**src/rtl/xgriscv_lsu.sv**
```systemverilog
// Load/store unit between the MEM stage and a word-only data memory.
// Loads and sw finish in one cycle; sb/sh do a read-modify-write through MERGE.
module xgriscv_lsu #(
  parameter int XLEN      = 32,
  parameter int ADDR_SIZE = 32
) (
  input  logic                 clk,
  input  logic                 rstn,
  input  logic                 req_valid,
  output logic                 req_ready,
  input  logic                 req_we,
  input  logic [2:0]           req_funct3,
  input  logic [XLEN-1:0]      req_addr,
  input  logic [XLEN-1:0]      req_wdata,
  input  logic [ADDR_SIZE-1:0] req_pc,
  output logic                 resp_valid,
  output logic [XLEN-1:0]      resp_rdata,
  output logic                 resp_err,
  output logic                 dmem_we,
  output logic [XLEN-1:0]      dmem_a,
  output logic [XLEN-1:0]      dmem_wd,
  output logic [ADDR_SIZE-1:0] dmem_pc,
  input  logic [XLEN-1:0]      dmem_rd
);

  typedef enum logic {IDLE, MERGE} state_t;

  state_t                 r_state, w_nstate;
  logic [XLEN-1:0]        r_addr, r_old;
  logic [15:0]            r_wdata;
  logic                   r_half;
  logic [ADDR_SIZE-1:0]   r_pc;
  logic                   r_resp_valid, r_resp_err;
  logic [XLEN-1:0]        r_resp_rdata;

  logic                   w_legal, w_mis, w_err, w_acc, w_sw, w_rmw;
  logic [7:0]             w_byte;
  logic [15:0]            w_half;
  logic [XLEN-1:0]        w_ld, w_merge;

  always_comb begin
    w_legal = req_we ? (req_funct3 inside {3'd0, 3'd1, 3'd2})
                     : (req_funct3 inside {3'd0, 3'd1, 3'd2, 3'd4, 3'd5});
    w_mis   = ((req_funct3[1:0] == 2'b01) && req_addr[0]) ||
              ((req_funct3[1:0] == 2'b10) && (req_addr[1:0] != 2'b00));
    w_err   = !w_legal || w_mis;
    w_acc   = req_valid && req_ready;
    w_sw    = w_acc && req_we && !w_err && (req_funct3[1:0] == 2'b10);
    w_rmw   = w_acc && req_we && !w_err && !req_funct3[1];
  end

  // Lane extraction from the combinational read word, then extension.
  always_comb begin
    w_byte = dmem_rd[{req_addr[1:0], 3'b000} +: 8];
    w_half = dmem_rd[{req_addr[1], 4'b0000} +: 16];
    case (req_funct3)
      3'd0:    w_ld = {{(XLEN-8){w_byte[7]}}, w_byte};
      3'd1:    w_ld = {{(XLEN-16){w_half[15]}}, w_half};
      3'd2:    w_ld = dmem_rd;
      3'd4:    w_ld = {{(XLEN-8){1'b0}}, w_byte};
      3'd5:    w_ld = {{(XLEN-16){1'b0}}, w_half};
      default: w_ld = '0;
    endcase
  end

  always_comb begin
    w_merge = r_old;
    if (r_half) w_merge[{r_addr[1], 4'b0000} +: 16] = r_wdata;
    else        w_merge[{r_addr[1:0], 3'b000} +: 8] = r_wdata[7:0];
  end

  always_comb begin
    w_nstate  = r_state;
    req_ready = 1'b0;
    dmem_a    = {req_addr[XLEN-1:2], 2'b00};
    dmem_wd   = req_wdata;
    dmem_pc   = req_pc;
    case (r_state)
      IDLE: begin
        req_ready = 1'b1;
        if (w_rmw) w_nstate = MERGE;
      end
      MERGE: begin
        dmem_a   = {r_addr[XLEN-1:2], 2'b00};
        dmem_wd  = w_merge;
        dmem_pc  = r_pc;
        w_nstate = IDLE;
      end
      default: w_nstate = IDLE;
    endcase
    // Gating on rstn keeps a reset that lands mid-RMW from writing.
    dmem_we = rstn && ((r_state == MERGE) || w_sw);
  end

  always_ff @(posedge clk or negedge rstn) begin
    if (!rstn) begin
      r_state      <= IDLE;
      r_addr       <= '0;
      r_old        <= '0;
      r_wdata      <= '0;
      r_half       <= 1'b0;
      r_pc         <= '0;
      r_resp_valid <= 1'b0;
      r_resp_err   <= 1'b0;
      r_resp_rdata <= '0;
    end else begin
      r_state      <= w_nstate;
      r_resp_valid <= (w_acc && !w_rmw) || (r_state == MERGE);
      r_resp_err   <= w_acc && w_err;
      r_resp_rdata <= (w_acc && !req_we && !w_err) ? w_ld : '0;
      if (w_rmw) begin
        r_addr  <= req_addr;
        r_old   <= dmem_rd;
        r_wdata <= req_wdata[15:0];
        r_half  <= req_funct3[0];
        r_pc    <= req_pc;
      end
    end
  end

  assign resp_valid = r_resp_valid;
  assign resp_err   = r_resp_err;
  assign resp_rdata = r_resp_rdata;

endmodule
```
**config.mk**
```make
export PLATFORM = asap7
export DESIGN_NAME = xgriscv_lsu
export DESIGN_NICKNAME = d
export VERILOG_FILES = /design/src/rtl/xgriscv_lsu.sv
export SDC_FILE = /design/constraint.sdc
export NUM_CORES = 1
export LEC_CHECK = 0
export BUFFER_PORTS_ARGS = -buffer_cell BUFx2_ASAP7_75t_R
export CORE_MARGIN = 1
export CORE_UTILIZATION = 30
export CORNER = TC
export CTS_CLUSTER_DIAMETER = 50
export CTS_CLUSTER_SIZE = 30
export DETAILED_ROUTE_END_ITERATION = 10
export GPL_ROUTABILITY_DRIVEN = 0
export PLACE_DENSITY = 0.51
export SLEW_MARGIN = 15
export SYNTH_ARGS = -nofsm -noshare
export SYNTH_HDL_FRONTEND = slang
export SYNTH_SLANG_ARGS = --single-unit
```
**constraint.sdc**
```tcl
# times in ps, capacitances in fF
create_clock -name clk -period 352 [get_ports clk]
set_clock_uncertainty 15 [all_clocks]
set_input_delay 88 -clock clk [delete_from_list [all_inputs] [get_ports clk]]
set_output_delay 88 -clock clk [all_outputs]
set_load 3 [all_outputs]
```
==> Word-level counts from Yosys, hierarchy flattened <==
Index checks and enable logic that the tools add are counted.
{ "totals": {"inputBits": 135, "ff_bits": 148} }
{ "classes": {"shifts": 6, "reduce_logical": 25, "bitwise": 1, "n_addsub": 2, "eq_ne": 6, "muxes": 12} }
{ "op_table": {"columns": ["operator", "count"], "rows": [
  ["2-to-1 mux 32 bit", 5],
  ["case mux 32 bit (5 select lines)", 1],
  ["bitwise mux 32 bit", 2],
  ["variable shift 16 x 7 -> 32 bit (first input constant)", 1],
  ["variable shift 8 x 7 -> 32 bit (first input constant)", 1],
  ["variable part select 16 x 7 -> 32 bit", 1],
  ["variable part select 32 x 6 -> 16 bit", 1],
  ["variable part select 32 x 6 -> 8 bit", 1],
  ["variable part select 8 x 7 -> 32 bit", 1],
  ["negator 5 -> 7 bit", 2],
  ["logical AND 1 bit", 12],
  ["== test 3 bit (second input constant)", 2],
  ["zero test 1 bit", 5],
  ["nonzero test 5 bit", 1],
  ["logical OR 1 bit", 4],
  ["== test 3 x 1 -> 1 bit (second input constant)", 1],
  ["== test 3 x 2 -> 1 bit (second input constant)", 1],
  ["zero test 3 bit", 1],
  ["2-to-1 mux 1 bit", 3],
  ["nonzero test 3 bit", 1],
  ["== test 2 x 1 -> 1 bit (second input constant)", 1],
  ["== test 2 bit (second input constant)", 1],
  ["case mux 1 bit (2 select lines)", 1],
  ["nonzero test 2 bit", 1],
  ["inverter 1 bit", 1]
]} }

==> Longest topological paths before layout <==
Gate-level depths: netlist (run 1).
{ "depth": {"word_depth": 11, "mapped_depth": 7, "mapped_depth_nobuf": 4} }

==> Worst setup path after synthesis (run 1) <==
Ideal clock, no wire load.
{ "synth_timing": {"path_type": "input to output", "startpoint": "input port req_funct3[0]", "endpoint": "output port dmem_we", "required_time_ps": 249.0, "arrival_time_ps": 275.8, "path_stages": 6, "setup_slack_ps": -26.8, "cell_sequence": "BUFx4f -> OR4x1 -> AO21x2 -> BUFx6f -> OR4x1 -> AOI21x1"} }
{ "synth_via": {"elab_chain_len": 10, "elab_cells_between_ends": 20} }
{ "synth_lines": {"columns": ["item", "line", "text"], "rows": [
  ["start, declared", "12", "input logic [2:0] req_funct3,"],
  ["== test 3 x 1 -> 1 bit, or another cell as far along", "42, 43", null],
  ["nonzero test 5 bit or nonzero test 3 bit (tied branches)", "43, 42", null],
  ["2-to-1 mux 1 bit", "42", "w_legal = req_we ? (req_funct3 inside {3'd0, 3'd1, 3'd2})"],
  ["zero test 1 bit", "46", "w_err = !w_legal || w_mis;"],
  ["logical OR 1 bit", "46", null],
  ["zero test 1 bit", "48", "w_sw = w_acc && req_we && !w_err && (req_funct3[1:0] == 2'b10);"],
  ["logical AND 1 bit", "48", null],
  ["logical AND 1 bit (*)", "48", null],
  ["logical OR 1 bit (*)", "92", "dmem_we = rstn && ((r_state == MERGE) || w_sw);"],
  ["logical AND 1 bit (*)", "92", null],
  ["end, declared", "19", "output logic dmem_we,"]
]} }
Mark *: on every way between the ends. The rest lies on a longest branch, timed or not.

==> Worst setup path in the final report (run 1) <==
{ "layout_timing": {"startpoint": "register r_addr[1]", "endpoint": "output port dmem_wd[30]"} }
{ "layout_via": {"elab_chain_len": 5, "elab_cells_between_ends": 10} }
{ "layout_lines": {"columns": ["item", "line", "text"], "rows": [
  ["start, declared", "29", "logic [XLEN-1:0] r_addr, r_old;"],
  ["start signal, assigned", "112", "r_addr <= req_addr;"],
  ["negator 5 -> 7 bit, on equally long branches", "68, 69", null],
  ["variable part select 16 x 7 -> 32 bit, or another cell as far along", "68", "if (r_half) w_merge[{r_addr[1], 4'b0000} +: 16] = r_wdata;"],
  ["bitwise mux 32 bit, on equally long branches", "68, 69", null],
  ["2-to-1 mux 32 bit (*)", "68", null],
  ["2-to-1 mux 32 bit (*)", "78", "case (r_state)"],
  ["end, declared", "21", "output logic [XLEN-1:0] dmem_wd,"]
]} }
Marks and branches as above.

==> results of run 1 <==
## path summary, 6_finish.rpt
kind                       cells after the start                   from  slack (ps)                        to
max                                            7  r_addr[1]$_DFFE_PN0P_         -65               dmem_wd[30]
min                                            3              req_valid          21        resp_err$_DFF_PN0_
max reg2reg                                    7      r_state$_DFF_PN0_          16      r_pc[21]$_DFFE_PN0P_
min reg2reg                                    2   r_pc[10]$_DFFE_PN0P_          56      r_pc[10]$_DFFE_PN0P_
max in group asynchronous                      3                   rstn         213      r_pc[17]$_DFFE_PN0P_
min in group asynchronous                      3                   rstn          28  resp_rdata[26]$_DFF_PN0_
## final cells by class
class / count / area (um2)
fill: 2343 / 264
multi-input combinational: 637 / 64.0
sequential: 148 / 56.1
timing repair buffer: 342 / 31.1
inverter: 157 / 6.91
tie: 150 / 6.56
tap: 154 / 4.49
clock buffer: 22 / 4.20
clock inverter: 10 / 0.860
## metrics by stage
step	setup WS [ps]	total power, mW	hold WS [ps]
floorplan	-23.3	1.10	51.8
global placement	-5.12	1.23	56.7
detailed placement	-6.69	1.23	56.5
CTS	-66.7	1.74	15.9
global route	-78.8	1.80	12.7
finish	-64.5	1.74	21.4
## flip-flops by register name, indices dropped and copies added, names as in the netlist
register,flops
r_addr,32
r_half,1
r_old,32
r_pc,32
r_state,1
r_wdata,16
resp_err,1
resp_rdata,32
resp_valid,1
## cell usage in the layout (no fill, tap or decap), drive strengths merged
cell type,netlist,final
AO32,6,6
NAND2,27,27
OR3,123,123
TIELO,1,2
AO22,10,10
AO211,1,1
AND4,2,2
AOI21,2,2
DFFASRHQN,148,148
OA22,8,8
OR2,1,1
AND2,95,95
AND3,15,15
AO21,115,115
TIEHI,1,148
OA31,5,5
OA21,178,178
OR4,2,2
AO221,2,2
AOI211,16,16
AO222,4,4
BUF,90,364
NOR2,4,4
OA211,21,21
INV,157,167
## where the power goes
group / leakage, nW / internal [mW] / switching [mW] / total [mW]
sequential: 25.8 / 0.569 / 0.0616 / 0.631
clock: 7.19 / 0.257 / 0.213 / 0.470
combinational: 107 / 0.327 / 0.311 / 0.639
## timing repair
item	4_1_cts	5_1_grt
hold buffers	3	0
pin swaps	38	12
hold endpoints to repair	11	0
setup buffers	13	6
gates cloned	5	2
endpoints found under the setup margin	96	123
resized for setup	120	27
## worst reg2reg max path, delay by kind of cell (launching register included)
family	cells	stage delay, ps
compound gates	1	22
buf+inv	4	119
flops	1	76
simple gates	2	85
## per-layer routing
| metal | part of all wire [%] | vias to the layer above |
|---|---|---|
| M7 | 0 | - |
| M6 | 0 | 0 |
| M5 | 5.5 | 0 |
| M4 | 8.0 | 190 |
| M3 | 47 | 688 |
| M2 | 40 | 6414 |
| M1 | - | 4155 |
## cells by family after synthesis
kind of cell,Yosys count
flip-flops,148
other,2
buffers and inverters,247
AND/OR/NAND/NOR,269
AO/OA/AOI/OAI,368
==> results.toml, run 1 <==
[final_layout]
nNetsFinal = 1588
n_antenna_cell = 0
fin_area_um2 = 174
final_util_pct = 39.8
final_cells = 1620
syn_to_final_growth_pct = 30.4
drive_gt1_share_pct = 47.3

[grt]
grt_use_m2_pct = 21.4
grt_max_degree = 84
grt_overflow = 0
gr-max-usage-layer = "M2"
grt.total_usage_pct = 9.19
grtUsagem3_pct = 17.4
grt_pass1_wl_um = 6050
grt_pass1_vias = 10400
m4_usage_pct = 2.85

[route]
ant_nets = 0
m3WireLength_um = 1930
drc = 0
drt_wl_total_um = 4150
drt_iter0_drc = 300
drt-pass1-iter-count = 4
wl_m4_um = 333
wl_per_cell_um = 2.56
vias_per_cell = 7.07
wl_m2_um = 1650
dr_total_vias = 11400

[die]
die_w_um = 23.1
die-area_um2 = 534
start_util_pct = 30.5
core_um2 = 438
die_y_um = 23.1
io_pins = 267
row_count = 77

[synthesis]
synth_most_common_cell = "OA21x2"
synth_top_area_share_pct = 42.0
synth-simple-area-share_pct = 17.7
ys_ff_latch = 148
ys.flop_type = "DFFASRHQNx1"
async_flop_share_pct = 100
synth_cells = 1034
yosys-top-cells-area = "DFFASRHQNx1 42%, OA21x2 14%, OR3x1 8.1%"
synthDistinctLibCells = 31
synthTopCellsByCount = "178 x OA21x2, 156 x INVx1, 148 x DFFASRHQNx1"
synth_xor_xnor_area_share_pct = 0
yosysSeqAreaShare_pct = 42.0
synth_compound_area_share_pct = 29.4
synth_area_um2 = 134
syn_avg_cell_area_um2 = 0.129
synthAdderAreaFrac_pct = 0
synth_top_cell_by_area = "DFFASRHQNx1"
synth_warnings = 1
synth_comb_area_leader = "compound AO/OA/AOI/OAI gates"

[worst_setup_path]
crit_chain = "BUFx3, BUFx12f, OA21x2, AO21x1, NAND2x1, AO22x1, BUFx3"
cp-start-kind = "flip-flop"
cp_slowest_cell = "DFFASRHQNx1"
crit_buf_inv = 3
critPathCaptureType = "output port"
worstPathMaxFanout = 12
critical_path.max_stage_delay_ps = 65
crit_arrival_ps = 314
cp_top_family = "buffers and inverters"
cp_data_required_time_ps = 249
cpMostUsedCell = "BUFx3"
criticalPathCategory = "reg -> out"

[sta]
worst_pin_slew_ps = 196
setup_ws_ps = -64.5
finalSetupViolCount = 96
fin_crit_sh_pct = 118
rsz0062_at_grt = "true"
hold_violations = 0
fmax_mhz = 2400
fin_tns_setup_ps = -4756
fin_crit_ps = 417
maxSlewViolCount = 0
slew_headroom_pct = 38.7

[clock_network]
cts-buffers-inserted = 17
cts.path.max_buffers = 2
cts_sinks = 148
cts_root_buf = "BUFx4"
clock_latency_ps = 86
cts_htree_levels = 4
path_clk_slew_ps = 18
cts_tree = "done"

[power_and_ir_drop]
power_density_nw_per_um2 = 9990
static-leakage-power_nw = 140
irDropWorstVdd_uv = 4110

[hold_path]
hold_class = "in -> reg"

[place]
place_inst = 1559
io_buffers = 264
place_area_um2 = 162
dpl.hpwl_um = 2930

[status]
status = "finished with violations"
violations = "setup timing"

[flow_run]
drv_cap = 0
(Power assumes the default switching activity.)
==> run 2: changes to the inputs <==
- CORE_UTILIZATION: 30 -> 35
- PLACE_DENSITY: 0.51 -> 0.56
- clock period: 352 -> 540 ps (I/O delays scaled with it)
==> run 2 against run 1 <==
Net effect:
- the flow now finishes without violations
- setup slack improved by 88 ps
- first-iteration DRC count decreased by 18%
- critical path depth decreased by 2
- combinational power decreased by 42%
- clock-buffer cell count increased by 5
- sequential power decreased by 35%
- via count decreased by 3.4%
- global-route usage increased by 0.70 points
- hold slack improved by 7.6 ps
- register-to-register slack improved by 80 ps
==> results.toml, run 2 (synthesized netlist as in run 1, its figures left out) <==
[route]
drt-pass1-iter-count = 4
vias_per_cell = 7.13
drc = 0
wl_m2_um = 1520
drt_wl_total_um = 3840
m3WireLength_um = 1740
dr_total_vias = 11100
ant_nets = 0
wl_m4_um = 374
wl_per_cell_um = 2.48
drt_iter0_drc = 245

[clock_network]
cts_tree = "done"
path_clk_slew_ps = 16
cts.path.max_buffers = 2
cts_htree_levels = 4
cts_sinks = 148
cts_root_buf = "BUFx4"
cts_setup_buffers = 0
cts-buffers-inserted = 17
clock_latency_ps = 85

[final_layout]
layout_common_cells = "265 x BUFx2, 178 x OA21x2, 155 x INVx1, 148 x DFFASRHQNx1, 148 x TIEHIx1"
nNetsFinal = 1528
multi_input_area_um2 = 62.9
n_fill_cell = 2051
final_cells = 1550
layout_commonest_cell = "BUFx2"
drive_gt1_share_pct = 44.9
n_antenna_cell = 0
syn_to_final_growth_pct = 22.3
regArea_um2 = 56.1

[hold_path]
hold_class = "in -> async"

[sta]
worst_pin_slew_ps = 259
maxSlewViolCount = 0
fmax_mhz = 1930
slew_headroom_pct = 19.1
hold_violations = 0
setup_ws_ps = 23.0
finalSetupViolCount = 0
fin_crit_sh_pct = 95.7
rsz0062_at_grt = "false"
fin_crit_ps = 517
fin_tns_setup_ps = 0

[place]
dp_slack_ps = 64.9
io_buffers = 264
dpl.hpwl_um = 2660
place_inst = 1518

[die]
core_um2 = 379
io_pins = 267
row_count = 72
die-area_um2 = 464
start_util_pct = 35.3
die_w_um = 21.5
die_y_um = 21.5

[flow_run]
drv_cap = 0

[worst_setup_path]
cp_data_required_time_ps = 390
worstPathMaxFanout = 18
cp-start-kind = "flip-flop"
cp_top_family = "compound AO/OA/AOI/OAI gates"
crit_arrival_ps = 367
critPathCaptureType = "output port"
critical_path.max_stage_delay_ps = 81
cpMostUsedCell = "AO21x1"
cp_slowest_cell = "DFFASRHQNx1"
criticalPathCategory = "reg -> out"
crit_chain = "INVx2, AO21x1, AOI211x1, AO21x1, BUFx2"
crit_buf_inv = 2

[power_and_ir_drop]
total_power_mw = 1.11
irDropWorstVdd_uv = 2240
power_density_nw_per_um2 = 6760
static-leakage-power_nw = 118

[grt]
grt_pass1_wl_um = 5680
grt_max_degree = 114
grt.total_usage_pct = 9.89
grt_pass1_vias = 10100
grt_overflow = 0

[status]
status = "completed"
==> run 2: cell count changes in the layout (fill, tap and decap cells not counted), sizes merged <==
cell / change
BUF: -55
INV: -5
==> run 2: cell type report <==
| cell class | instances | share of cell area, % |
|---|---|---|
| flip-flops and latches | 148 | 34.3 |
| clock inverters | 5 | 0.232 |
| repair buffers | 282 | 13.1 |
| multi-input cells | 637 | 38.5 |
| clock buffers | 27 | 3.10 |
| well taps | 144 | 2.57 |
| inverters | 157 | 4.22 |
| tie cells | 150 | 4.01 |
==> run 2: stage by stage <==
stage | hold slack (ps) | utilization [%] | area [um2]
2_1_floorplan | 55.3 | - | 140
3_3_place_gp | 56.5 | 41.7 | 158
3_5_place_dp | 56.6 | 41.7 | 158
4_1_cts | 25.6 | 43.1 | 163
5_1_grt | 22.6 | 43.1 | 163
6_report | 29.0 | 43.1 | 163
==> run 2: repair_timing <==
item,4_1_cts,5_1_grt
resized for setup,1,0
setup endpoints to repair,8,0
hold buffers,0,0
==> run 2: worst paths after layout <==
path,startpoint,end,slack [ps],cells after the start
setup reg to reg,r_state$_DFF_PN0_,r_wdata[5]$_DFFE_PN0P_,97,6
max in group asynchronous,rstn,r_pc[16]$_DFFE_PN0P_,230,3
hold reg to reg,r_pc[31]$_DFFE_PN0P_,r_pc[31]$_DFFE_PN0P_,57,2
hold / removal,rstn,r_pc[25]$_DFFE_PN0P_,29,1
min in group clk,req_valid,resp_err$_DFF_PN0_,54,2
setup / recovery,r_addr[1]$_DFFE_PN0P_,dmem_wd[6],23,5
==> run 2: metal layers <==
metal / part of all wire (%) / vias up / GRT usage (%)
M1: - / 4035 / -
M3: 45 / 730 / 18.3
M2: 40 / 6103 / 23.6
M7: 0 / - / 0
M4: 9.7 / 190 / 3.28
M5: 5.4 / 0 / 3.70
M6: 0 / 0 / 0
==> run 2: report_power, final <==
part / switching (mW) / internal [mW] / total, mW
clock: 0.129 / 0.193 / 0.322
combinational: 0.191 / 0.181 / 0.372
sequential: 0.0399 / 0.371 / 0.411
